### config.mk
export PLATFORM = asap7
export DESIGN_NAME = srm_sequencer_flat
export DESIGN_NICKNAME = d
export VERILOG_FILES = /design/src/rtl/srm_pkg.sv /design/src/rtl/srm_sequencer_if.sv /design/src/rtl/srm_ctrl_decode.sv /design/src/rtl/srm_sequencer.sv /design/src/flat_wrapper.sv
export SDC_FILE = /design/constraint.sdc
export NUM_CORES = 1
export LEC_CHECK = 0
export ABC_AREA = 1
export ABC_CLOCK_PERIOD_IN_PS = 296
export CORE_MARGIN = 1.2
export CORE_UTILIZATION = 52
export CORNER = BC
export CTS_CLUSTER_SIZE = 8
export DETAILED_ROUTE_END_ITERATION = 7
export DONT_BUFFER_PORTS = 1
export PLACE_DENSITY = 0.76
export SYNTH_ARGS = -nofsm -noshare
export SYNTH_HDL_FRONTEND = slang
export SYNTH_SLANG_ARGS = --single-unit
### constraint.sdc
# times in ps, capacitances in fF
create_clock -name clk -period 296 [get_ports clk]
set_input_delay 29.6 -clock clk [delete_from_list [all_inputs] [get_ports clk]]
set_output_delay 29.6 -clock clk [all_outputs]
set_load 5 [all_outputs]
### src/rtl/srm_pkg.sv
// Shared SRM types: sequencer states, ISA field constants, datapath select encodings.
// Pure declarations; no timing or flow control of its own.
package srm_pkg;

    typedef enum logic [4:0] {
        S_WAIT,
        S_RST,
        S_FETCH,
        S_LOAD_IR,
        S_DECODE,
        S_WR_IMM,
        S_GET_A,
        S_GET_B,
        S_EXEC,
        S_EXEC_CMP,
        S_WR_C,
        S_ADDR,
        S_LD_ADDR,
        S_MEM_RD,
        S_WR_MEM,
        S_GET_D,
        S_PASS,
        S_MEM_WR,
        S_HALT
    } state_t;

    localparam logic [2:0] OP_MOV  = 3'b110;
    localparam logic [2:0] OP_ALU  = 3'b101;
    localparam logic [2:0] OP_LDR  = 3'b011;
    localparam logic [2:0] OP_STR  = 3'b100;
    localparam logic [2:0] OP_HALT = 3'b111;

    localparam logic [1:0] MOV_REG = 2'b00;
    localparam logic [1:0] MOV_IMM = 2'b10;
    localparam logic [1:0] ALU_ADD = 2'b00;
    localparam logic [1:0] ALU_CMP = 2'b01;
    localparam logic [1:0] ALU_AND = 2'b10;
    localparam logic [1:0] ALU_MVN = 2'b11;
    localparam logic [1:0] MEM_OFF = 2'b00;

    localparam logic [1:0] REG_RM = 2'b00;
    localparam logic [1:0] REG_RD = 2'b01;
    localparam logic [1:0] REG_RN = 2'b10;

    localparam logic [1:0] WB_C     = 2'b00;
    localparam logic [1:0] WB_PC    = 2'b01;
    localparam logic [1:0] WB_IMM   = 2'b10;
    localparam logic [1:0] WB_MDATA = 2'b11;

    typedef struct packed {
        logic       waiting;
        logic       halted;
        logic [1:0] reg_sel;
        logic [1:0] wb_sel;
        logic       w_en;
        logic       en_A;
        logic       en_B;
        logic       en_C;
        logic       en_status;
        logic       sel_A;
        logic       sel_B;
        logic       clear_pc;
        logic       load_pc;
        logic       load_ir;
        logic       load_addr;
        logic       sel_addr;
        logic       ram_w_en;
    } ctrl_t;

    // First execute state for a freshly loaded instruction; anything unlisted halts.
    function automatic state_t dispatch(input logic [2:0] op, input logic [1:0] alu);
        state_t s;
        s = S_HALT;
        if (op == OP_MOV && alu == MOV_IMM)
            s = S_WR_IMM;
        else if (op == OP_MOV && alu == MOV_REG)
            s = S_GET_B;
        else if (op == OP_ALU)
            s = S_GET_A;
        else if ((op == OP_LDR || op == OP_STR) && alu == MEM_OFF)
            s = S_GET_A;
        return s;
    endfunction

endpackage

### src/rtl/srm_sequencer_if.sv
// Sequencer boundary: instruction fields in, Moore control strobes out.
// Combinational bundle; no handshake, the sequencer never stalls.
interface srm_sequencer_if;
    logic       start;
    logic [2:0] opcode;
    logic [1:0] ALU_op;
    logic       waiting;
    logic       halted;
    logic [1:0] reg_sel;
    logic [1:0] wb_sel;
    logic       w_en;
    logic       en_A;
    logic       en_B;
    logic       en_C;
    logic       en_status;
    logic       sel_A;
    logic       sel_B;
    logic       clear_pc;
    logic       load_pc;
    logic       load_ir;
    logic       load_addr;
    logic       sel_addr;
    logic       ram_w_en;

    modport slave (
        input  start, opcode, ALU_op,
        output waiting, halted, reg_sel, wb_sel, w_en, en_A, en_B, en_C, en_status,
               sel_A, sel_B, clear_pc, load_pc, load_ir, load_addr, sel_addr, ram_w_en
    );

    modport master (
        output start, opcode, ALU_op,
        input  waiting, halted, reg_sel, wb_sel, w_en, en_A, en_B, en_C, en_status,
               sel_A, sel_B, clear_pc, load_pc, load_ir, load_addr, sel_addr, ram_w_en
    );
endinterface

### src/rtl/srm_ctrl_decode.sv
// State to control-vector decoder for the SRM sequencer.
// Purely combinational, zero latency; no flow control.
module srm_ctrl_decode
    import srm_pkg::*;
(
    input  state_t i_state,
    input  logic   i_mov_reg,
    output ctrl_t  o_ctrl
);

    always_comb begin
        o_ctrl = '0;
        case (i_state)
            S_WAIT:     o_ctrl.waiting = 1'b1;
            S_RST: begin
                o_ctrl.clear_pc = 1'b1;
                o_ctrl.load_pc  = 1'b1;
            end
            S_FETCH:    o_ctrl.sel_addr = 1'b1;
            S_LOAD_IR: begin
                o_ctrl.sel_addr = 1'b1;
                o_ctrl.load_ir  = 1'b1;
                o_ctrl.load_pc  = 1'b1;
            end
            S_DECODE:   ;
            S_WR_IMM: begin
                o_ctrl.reg_sel = REG_RN;
                o_ctrl.wb_sel  = WB_IMM;
                o_ctrl.w_en    = 1'b1;
            end
            S_GET_A: begin
                o_ctrl.reg_sel = REG_RN;
                o_ctrl.en_A    = 1'b1;
            end
            S_GET_B: begin
                o_ctrl.reg_sel = REG_RM;
                o_ctrl.en_B    = 1'b1;
            end
            // MOV Rd,Rm reuses the ALU path with A forced to zero.
            S_EXEC: begin
                o_ctrl.en_C  = 1'b1;
                o_ctrl.sel_A = i_mov_reg;
            end
            S_EXEC_CMP: o_ctrl.en_status = 1'b1;
            S_WR_C: begin
                o_ctrl.reg_sel = REG_RD;
                o_ctrl.wb_sel  = WB_C;
                o_ctrl.w_en    = 1'b1;
            end
            S_ADDR: begin
                o_ctrl.sel_B = 1'b1;
                o_ctrl.en_C  = 1'b1;
            end
            S_LD_ADDR:  o_ctrl.load_addr = 1'b1;
            S_MEM_RD:   ;
            S_WR_MEM: begin
                o_ctrl.reg_sel = REG_RD;
                o_ctrl.wb_sel  = WB_MDATA;
                o_ctrl.w_en    = 1'b1;
            end
            S_GET_D: begin
                o_ctrl.reg_sel = REG_RD;
                o_ctrl.en_B    = 1'b1;
            end
            S_PASS: begin
                o_ctrl.sel_A = 1'b1;
                o_ctrl.en_C  = 1'b1;
            end
            S_MEM_WR:   o_ctrl.ram_w_en = 1'b1;
            S_HALT:     o_ctrl.halted   = 1'b1;
            default:    ;
        endcase
    end

endmodule

### src/rtl/srm_sequencer.sv
// SRM multi-cycle control FSM: fetch/decode/execute, 4-9 cycles per instruction.
// Moore outputs from the state register; never stalls, only rst_n leaves HALT.
module srm_sequencer
    import srm_pkg::*;
(
    input  logic           clk,
    input  logic           rst_n,
    srm_sequencer_if.slave ctl
);

    state_t r_state;
    state_t w_state_nxt;
    logic   r_mov_reg;
    logic   w_mov_reg_nxt;
    ctrl_t  w_ctrl;

    always_ff @(posedge clk or negedge rst_n) begin
        if (!rst_n) begin
            r_state   <= S_WAIT;
            r_mov_reg <= 1'b0;
        end else begin
            r_state   <= w_state_nxt;
            r_mov_reg <= w_mov_reg_nxt;
        end
    end

    // Instruction class is remembered at DECODE so EXEC stays a pure state decode.
    always_comb begin
        w_state_nxt   = r_state;
        w_mov_reg_nxt = r_mov_reg;
        case (r_state)
            S_WAIT:     if (ctl.start) w_state_nxt = S_RST;
            S_RST:      w_state_nxt = S_FETCH;
            S_FETCH:    w_state_nxt = S_LOAD_IR;
            S_LOAD_IR:  w_state_nxt = S_DECODE;
            S_DECODE: begin
                w_state_nxt   = dispatch(ctl.opcode, ctl.ALU_op);
                w_mov_reg_nxt = (ctl.opcode == OP_MOV);
            end
            S_GET_A:    w_state_nxt = (ctl.opcode == OP_ALU) ? S_GET_B : S_ADDR;
            S_GET_B:    w_state_nxt = (ctl.opcode == OP_ALU && ctl.ALU_op == ALU_CMP)
                                      ? S_EXEC_CMP : S_EXEC;
            S_EXEC:     w_state_nxt = S_WR_C;
            S_ADDR:     w_state_nxt = S_LD_ADDR;
            S_LD_ADDR:  w_state_nxt = (ctl.opcode == OP_LDR) ? S_MEM_RD : S_GET_D;
            S_MEM_RD:   w_state_nxt = S_WR_MEM;
            S_GET_D:    w_state_nxt = S_PASS;
            S_PASS:     w_state_nxt = S_MEM_WR;
            S_WR_IMM,
            S_WR_C,
            S_EXEC_CMP,
            S_WR_MEM,
            S_MEM_WR:   w_state_nxt = S_FETCH;
            S_HALT:     w_state_nxt = S_HALT;
            default:    w_state_nxt = S_WAIT;
        endcase
    end

    srm_ctrl_decode u_decode (
        .i_state   (r_state),
        .i_mov_reg (r_mov_reg),
        .o_ctrl    (w_ctrl)
    );

    assign ctl.waiting   = w_ctrl.waiting;
    assign ctl.halted    = w_ctrl.halted;
    assign ctl.reg_sel   = w_ctrl.reg_sel;
    assign ctl.wb_sel    = w_ctrl.wb_sel;
    assign ctl.w_en      = w_ctrl.w_en;
    assign ctl.en_A      = w_ctrl.en_A;
    assign ctl.en_B      = w_ctrl.en_B;
    assign ctl.en_C      = w_ctrl.en_C;
    assign ctl.en_status = w_ctrl.en_status;
    assign ctl.sel_A     = w_ctrl.sel_A;
    assign ctl.sel_B     = w_ctrl.sel_B;
    assign ctl.clear_pc  = w_ctrl.clear_pc;
    assign ctl.load_pc   = w_ctrl.load_pc;
    assign ctl.load_ir   = w_ctrl.load_ir;
    assign ctl.load_addr = w_ctrl.load_addr;
    assign ctl.sel_addr  = w_ctrl.sel_addr;
    assign ctl.ram_w_en  = w_ctrl.ram_w_en;

endmodule

### src/flat_wrapper.sv
// flat-port wrapper written by rule: the top's interface ports become plain ports
module srm_sequencer_flat import srm_pkg::*;
  (clk, rst_n, ctl_start, ctl_opcode, ctl_ALU_op, ctl_waiting, ctl_halted, ctl_reg_sel, ctl_wb_sel, ctl_w_en, ctl_en_A, ctl_en_B, ctl_en_C, ctl_en_status, ctl_sel_A, ctl_sel_B, ctl_clear_pc, ctl_load_pc, ctl_load_ir, ctl_load_addr, ctl_sel_addr, ctl_ram_w_en);
  srm_sequencer_if ctl_i ();
  input  logic clk;
  input  logic rst_n;
  input wire logic [$bits(ctl_i.start)-1:0] ctl_start;
  input wire logic [$bits(ctl_i.opcode)-1:0] ctl_opcode;
  input wire logic [$bits(ctl_i.ALU_op)-1:0] ctl_ALU_op;
  output wire logic [$bits(ctl_i.waiting)-1:0] ctl_waiting;
  output wire logic [$bits(ctl_i.halted)-1:0] ctl_halted;
  output wire logic [$bits(ctl_i.reg_sel)-1:0] ctl_reg_sel;
  output wire logic [$bits(ctl_i.wb_sel)-1:0] ctl_wb_sel;
  output wire logic [$bits(ctl_i.w_en)-1:0] ctl_w_en;
  output wire logic [$bits(ctl_i.en_A)-1:0] ctl_en_A;
  output wire logic [$bits(ctl_i.en_B)-1:0] ctl_en_B;
  output wire logic [$bits(ctl_i.en_C)-1:0] ctl_en_C;
  output wire logic [$bits(ctl_i.en_status)-1:0] ctl_en_status;
  output wire logic [$bits(ctl_i.sel_A)-1:0] ctl_sel_A;
  output wire logic [$bits(ctl_i.sel_B)-1:0] ctl_sel_B;
  output wire logic [$bits(ctl_i.clear_pc)-1:0] ctl_clear_pc;
  output wire logic [$bits(ctl_i.load_pc)-1:0] ctl_load_pc;
  output wire logic [$bits(ctl_i.load_ir)-1:0] ctl_load_ir;
  output wire logic [$bits(ctl_i.load_addr)-1:0] ctl_load_addr;
  output wire logic [$bits(ctl_i.sel_addr)-1:0] ctl_sel_addr;
  output wire logic [$bits(ctl_i.ram_w_en)-1:0] ctl_ram_w_en;
  assign ctl_i.start = ctl_start;
  assign ctl_i.opcode = ctl_opcode;
  assign ctl_i.ALU_op = ctl_ALU_op;
  assign ctl_waiting = ctl_i.waiting;
  assign ctl_halted = ctl_i.halted;
  assign ctl_reg_sel = ctl_i.reg_sel;
  assign ctl_wb_sel = ctl_i.wb_sel;
  assign ctl_w_en = ctl_i.w_en;
  assign ctl_en_A = ctl_i.en_A;
  assign ctl_en_B = ctl_i.en_B;
  assign ctl_en_C = ctl_i.en_C;
  assign ctl_en_status = ctl_i.en_status;
  assign ctl_sel_A = ctl_i.sel_A;
  assign ctl_sel_B = ctl_i.sel_B;
  assign ctl_clear_pc = ctl_i.clear_pc;
  assign ctl_load_pc = ctl_i.load_pc;
  assign ctl_load_ir = ctl_i.load_ir;
  assign ctl_load_addr = ctl_i.load_addr;
  assign ctl_sel_addr = ctl_i.sel_addr;
  assign ctl_ram_w_en = ctl_i.ram_w_en;
  srm_sequencer u_core (.clk(clk), .rst_n(rst_n), .ctl(ctl_i));
endmodule
==> results of run 1 <==
==> worst register-to-register path, stage by stage (launching register included) <==
cell and delay, ps:
DFFASRHQNx1 71, NOR2x1 36, INVx2 14, NOR2x1 16
NOR2x1 13, NAND2x1 9, AO21x1 12
==> how the worst min path moves through the flow <==
stage | cells past startpoint | end | slack (ps) | start
floorplan | 0 | u_core.r_mov_reg | 13 | rst_n
global placement | 0 | u_core.r_state[2] | 13 | rst_n
detailed placement | 0 | u_core.r_state[2] | 13 | rst_n
CTS | 2 | u_core.r_state[1] | 9 | rst_n
global route | 2 | u_core.r_state[1] | 9 | rst_n
finish | 2 | u_core.r_state[1] | 9 | rst_n
==> where the power goes <==
group | internal, W | switching [W]
sequential | 0.0000435 | 0.0000331
clock | 0.0000134 | 0.0000109
combinational | 0.0000789 | 0.000178
total | 0.000136 | 0.000222
==> cells by family after synthesis <==
family / after synthesis
other: 1
AOI/OAI and AO/OA: 18
DFF: 6
buffers and inverters: 22
and+or+nand+nor: 59
==> timing repair <==
item / CTS / global route
endpoints found under the setup margin: 0 / 0
hold buffers: 2 / 0
hold endpoints to repair: 6 / 0
==> per-layer routing <==
layer	global-route usage (%)	routed length [microns]
M2	11.4	77
M3	11.8	109
M4	3.00	31
M5	1.92	10
M6	0	0
M7	0	0
==> area by class of cell <==
class                      instances  share of cell area [%]
tap                               34                    7.28
clock buffer                       3                    1.61
sequential                         6                    16.7
inverter                          19                    7.28
timing repair buffer               2                    1.07
multi-input combinational         77                    64.1
tie                                6                    1.93
==> per-stage QoR <==
stage                     util, %  setup slack, ps  std cells  area [sq um]
final                        61.7             68.7        147          13.6
after global placement       60.1             99.1        142          13.3
after floorplan                 -              114        111          12.7
after CTS                    61.7             68.5        147          13.6
after detailed placement     60.1             98.8        142          13.3
after global routing         61.7             61.7        147          13.6
==> layout by cell type (no fill, tap or decap) <==
cell          n
AND2x2        7
AND2x4        1
AND3x1        4
AO21x1        5
AOI211x1      2
AOI21x1       3
AOI221x1      1
AOI22x1       1
BUFx2         5
DFFASRHQNx1   6
INVx1        12
INVx2         4
INVx3         2
INVx4         1
NAND2x1      14
NAND2x2       6
NAND3x1       1
NAND3x2       1
NOR2x1       16
NOR2x2        5
NOR3x1        2
NOR3x2        1
OA22x2        1
OAI21x1       4
OAI22x1       1
OR3x1         1
TIEHIx1       6
==> summary.md, run 1 <==
| Metric | Value |
|---|---|
| # diodes | `0` |
| Layout fillers | `117` |
| CP max stage cell | `DFFASRHQNx1` |
| IR drop worst, VDD | `9.43 mV` |
| Final setup TNS | `0 ps` |
| Row Count | `17` |
| YS warnings | `1` |
| Post_cts resized | `0` |
| Pleak | `7.20 nW` |
| H-tree depth | `1` |
| Final Hold Viols | `0` |
| Final setup violation count | `0` |
| Die width | `7.30 microns` |
| Clock-pin slew on the worst setup and hold paths | `10 ps` |
| Nets | `123` |
| Synth async-reset ratio | `100%` |
| Top cell type by total area after synthesis | `DFFASRHQNx1` |
| CORE AREA | `22.1 sq um` |
| Top_reg_cell synth | `DFFASRHQNx1` |
| Critical path cell sequence | `NOR2x2 > INVx2 > NOR2x2 > AO21x1` |
| FF+latch count, synth | `6` |
| R2R Setup Slk | `111 ps` |
| Grt ovf | `0` |
| Routed via count | `849` |
| Worst hold slack | `9.13 ps` |
| Num CTS Buffers | `3` |
| Total power | `0.000357 W` |
| Fmax | `4400 MHz` |
| Clock sink total | `6` |
| Routability cong. | `0.494` |
| XOR/XNOR share of the synthesized area | `0%` |
| PD cells | `26300 nW/um^2` |
| Post-synthesis compound-gate area fraction | `18.0%` |
| Final routed DRC violation total | `0` |
| Worst R2R Path Depth | `6` |
| Tmin final | `227 ps` |
| Area growth syn-to-layout | `9.12%` |
| # IOs | `27` |
| Vias per cell | `5.78` |
| Vias in the first global route | `844` |
| Status | `finished, final reports clean` |
| Post-synthesis adder-cell area fraction | `0%` |
| Critical path's top delay family | `flip-flops` |
| Worst Path Class, Setup | `reg2out` |
| Worst-path fanout max | `8` |
| DPL Wire Length | `204 microns` |
| CTS tree | `done` |
| Buffers and inverters on the worst path | `1` |
| IO buf count | `0` |
| Final WL | `228 microns` |
| Total GRT Usage | `5.75%` |
| Die Area | `53.3 sq um` |
| Clk root buf | `BUFx2` |
| Origin of the worst setup path | `u_core.r_state[1]` |
| Startpoint Class | `flop` |
| Post-synth cell types | `27` |
| Post-CTS setup buffers | `0` |
| Top-count cell post-synth | `NOR2x1` |
| Seq/Total Area, Yosys | `18.2%` |
| Critical Path AT | `198 ps` |
| Largest net degree at the start of global routing | `9` |
| Share of cells above drive strength 1 | `30.1%` |
| Final worst path period share | `76.8%` |
| Most instantiated cells after synthesis | `16 x NOR2x1, 14 x NAND2x1, 12 x INVx1` |
| Initial core utilization | `56.6%` |
| Max Cap Viol | `0` |
| Crit-path max cell delay | `71 ps` |
| Max_slew headroom | `76.8%` |
| Worst Tran Pin Value | `74.3 ps` |
| Synth top area cells | `DFFASRHQNx1 18%, NOR2x1 11%, NAND2x1 9.8%` |
| Logic depth of the worst path, buffers included | `4` |
| Hold Crit Class | `in2async` |
| Largest family of logic cells by synthesized area | `simple AND/OR/NAND/NOR gates` |
| DIE HEIGHT | `7.30 microns` |
| Number of flip-flops in the largest register | `5` |
| Area of the multi-input gates | `8.73 sq um` |
| FF+latch area | `2.27 sq um` |
| Post-synthesis simple-gate area fraction | `52.0%` |
| Reg-to-reg critical path startpoint | `u_core.r_state[1]` |
| RSZ-0062 raised after global routing | `no` |
| Cells after synthesis | `106` |
| Crit-path most repeated cell | `NOR2x2` |
| 1st-iter DRT viols | `3` |
| Post-route ant nets | `0` |
| Max Slew Vio Count | `0` |
| Critical path endpoint | `ctl_reg_sel[1]` |
| Final Skew | `1.54 ps` |
| Share of the synthesized area in the top cell type | `18.2%` |
| CP Data Required Time | `266 ps` |
| First-pass GRT wire length | `377 microns` |
| Detailed Routing Iterations Pass 1 | `2` |
| Crit Reg-Reg Endpoint | `u_core.r_state[3]` |
| Syn Area/Cell | `0.118 sq um` |
| Crit. End Element | `primary output` |
| Routed len/inst | `1.55 microns` |
| Longest Clk Path Bufs | `2` |
| Worst-Skew Late Latency | `27 ps` |
| Post-Syn Area | `12.5 sq um` |
No activity file was read; power rests on OpenSTA's default activity.
==> run 2, diff against run 1 <==
ABC_CLOCK_PERIOD_IN_PS = 220   (was 296)
clock period = 220 ps   (was 296 ps; I/O delays follow)
==> run 2 against run 1 <==
  * Cell count increased by 3.4%
  * First-iteration DRC count fell by 100%
  * Sequential cell count unchanged
  * Die area did not move
  * Via count increased by 9.4%
  * Clock-buffer cell count stayed put
  * Non-clock buffer count grew 5
  * Sequential power rose by 11%
  * Sequential share of layout area is 0.65 points lower
  * Register-to-register slack worse by 74 ps
  * Combinational power rose by 52%
  * Largest power group unchanged
  * Highest routed layer unchanged
==> summary.md, run 2 (synthesized netlist as in run 1, its figures left out) <==
| Metric | Value |
|---|---|
| Clock power frac | `6.6% (was 6.8%)` |
| DIE HEIGHT | `7.30 microns (unchanged)` |
| First-pass GRT wire length | `395 microns (was 377 microns)` |
| M2 WL | `87 microns (was 77 microns)` |
| Total GRT Usage | `6.11% (was 5.75%)` |
| Final Hold Viols | `0 (unchanged)` |
| FF+latch area | `2.27 sq um (unchanged)` |
| Placed inst area | `13.3 sq um (about the same)` |
| Sw Share | `60.1% (was 62.0%)` |
| # IOs | `27 (unchanged)` |
| DP Worst Slack | `30.5 ps (was 98.8 ps)` |
| Grt ovf | `0 (unchanged)` |
| Worst hold slack | `1.96 ps (was 9.13 ps)` |
| CTS tree | `done (unchanged)` |
| Final Skew | `1.06 ps (was 1.54 ps)` |
| IR drop worst, VDD | `12.3 mV (was 9.43 mV)` |
| Pleak | `7.86 nW (was 7.20 nW)` |
| CORE AREA | `22.1 sq um (unchanged)` |
| Worst-Skew Late Latency | `27 ps (about the same)` |
| Worst Path Class, Setup | `reg2out (unchanged)` |
| Max Cap Viol | `0 (unchanged)` |
| Layout fillers | `140 (was 117)` |
| Final routed DRC violation total | `0 (unchanged)` |
| Die Area | `53.3 sq um (unchanged)` |
| Routed via count | `929 (was 849)` |
| Crit. End Element | `primary output (unchanged)` |
| Routability cong. | `0.506 (was 0.494)` |
| IO buf count | `0 (unchanged)` |
| Reg-to-reg critical path startpoint | `u_core.r_state[4] (was u_core.r_state[1])` |
| Sw Pwr | `0.000306 W (was 0.000222 W)` |
| Final core utilization | `64.2% (was 61.7%)` |
| Critical Path AT | `192 ps (was 198 ps)` |
| DR WL M3 | `116 microns (was 109 microns)` |
| Longest Clk Path Bufs | `2 (unchanged)` |
| Crit Reg-Reg Endpoint | `u_core.r_state[1] (was u_core.r_state[3])` |
| Row Count | `17 (unchanged)` |
| Internal power | `0.000203 W (was 0.000136 W)` |
| Comb pwr share | `76.7% (was 71.8%)` |
| Clk root buf | `BUFx2 (unchanged)` |
| Area of the multi-input gates | `8.73 sq um (unchanged)` |
| Area growth syn-to-layout | `13.6% (was 9.12%)` |
| DPL Wire Length | `211 microns (was 204 microns)` |
| Clock-pin slew on the worst setup and hold paths | `10 ps (about the same)` |
| Nets | `128 (was 123)` |
| Startpoint Class | `flop (unchanged)` |
| # diodes | `0 (unchanged)` |
| Worst R2R Path Depth | `6 (unchanged)` |
| Power share of the sequential group | `16.6% (was 21.4%)` |
| Largest net degree at the start of global routing | `9 (unchanged)` |
| Fmax | `4680 MHz` |
| Initial core utilization | `56.6% (unchanged)` |
| Clock sink total | `6 (unchanged)` |
| Final setup violation count | `0 (unchanged)` |
| Status | `finished, final reports clean (unchanged)` |
| Share of cells above drive strength 1 | `33.1% (was 30.1%)` |
| Vias in the first global route | `884 (was 844)` |
| Tmin final | `214 ps` |
| Max Slew Vio Count | `0 (unchanged)` |
| Post_cts resized | `0 (unchanged)` |
| M4 Wirelength | `26 microns (was 31 microns)` |
| Commonest non-fill, non-tap cell in the layout | `NOR2x1 (unchanged)` |
| Die width | `7.30 microns (unchanged)` |
| Num CTS Buffers | `3 (unchanged)` |
| Detailed Routing Iterations Pass 1 | `1 (was 2)` |
| Routed len/inst | `1.63 microns (was 1.55 microns)` |
| Worst-path fanout max | `5 (was 8)` |
| Number of flip-flops in the largest register | `5 (unchanged)` |
| Final worst path period share | `97.1%` |
| CP Data Required Time | `198 ps (was 266 ps)` |
| Worst Tran Pin Value | `60.4 ps (was 74.3 ps)` |
| PD cells | `35900 nW/um^2 (was 26300 nW/um^2)` |
| Max_slew headroom | `81.1% (was 76.8%)` |
| R2R Setup Slk | `37 ps (was 111 ps)` |
| Post-route ant nets | `0 (unchanged)` |
| Vias per cell | `6.11 (was 5.78)` |
| H-tree depth | `1 (unchanged)` |
| 1st-iter DRT viols | `0 (was 3)` |
| Design area | `14.2 sq um (was 13.6 sq um)` |
| Final WL | `248 microns (was 228 microns)` |
| Hold Crit Class | `in2async (unchanged)` |
| Setup ws final | `6.38 ps (was 68.7 ps)` |
| Most frequent cells in the layout | `16 x NOR2x1, 14 x NAND2x1, 12 x INVx1, 7 x AND2x2 (unchanged)` |
[run 2: cell count changes in the layout (fill, tap and decap cells not counted), sizes merged]
cell,before,now
BUF,5,10
[run 2: worst max-delay path, stage by stage (launching register included)]
cell	delay [ps]
DFFASRHQNx1	64
INVx4	17
NOR2x2	14
NAND2x2	15
NOR2x2	20
AO21x1	32
[run 2: final cells by class]
cell class,count,area share (%)
Multi-Input combinational cell,77,61.6
Inverter,19,7.00
Tie cell,6,1.85
Sequential cell,6,16.0
Timing Repair Buffer,7,4.94
Clock buffer,3,1.54
Tap cell,34,7.00
[run 2: power by group through the flow]
stage	clock network, W	registers [W]	logic [W]
final	0.0000336	0.0000848	0.000391
after global routing	0.0000366	0.0000856	0.000408
after floorplan	0	0.0000797	0.000362
after detailed placement	0	0.000100	0.000351
after CTS	0.0000341	0.0000995	0.000354
after global placement	0	0.0000997	0.000349
[run 2: through the flow]
stage	TNS (ps)	instances	total power, W
2_1_floorplan	0	111	0.000442
3_3_place_gp	0	143	0.000448
3_5_place_dp	0	143	0.000451
4_1_cts	0	148	0.000487
5_1_grt	-0.155	152	0.000530
6_report	0	152	0.000509
[run 2: what timing repair did]
item / 4_1_cts / 5_1_grt
endpoints found under the hold margin: 6 / 0
setup endpoints to repair: 0 / 3
hold buffers: 2 / 0
setup buffers: 0 / 4
[run 2: worst max path at each step]
stage,depth (start not counted),to,start
3_5_place_dp,6,ctl_sel_A,u_core.r_state[2]
2_1_floorplan,5,ctl_reg_sel[1],u_core.r_state[4]
4_1_cts,6,ctl_sel_A,u_core.r_state[2]
3_3_place_gp,6,ctl_sel_A,u_core.r_state[2]
5_1_grt,5,ctl_reg_sel[1],u_core.r_state[4]
6_report,5,ctl_reg_sel[1],u_core.r_state[4]
[run 2: layer usage]
| metal | share of wire (%) | track usage (%) |
|---|---|---|
| M2 | 35 | 11.5 |
| M5 | 6.9 | 3.50 |
| M4 | 10 | 3.08 |
| M3 | 47 | 12.1 |
| M6 | 0 | 0 |
| M7 | 0 | 0 |
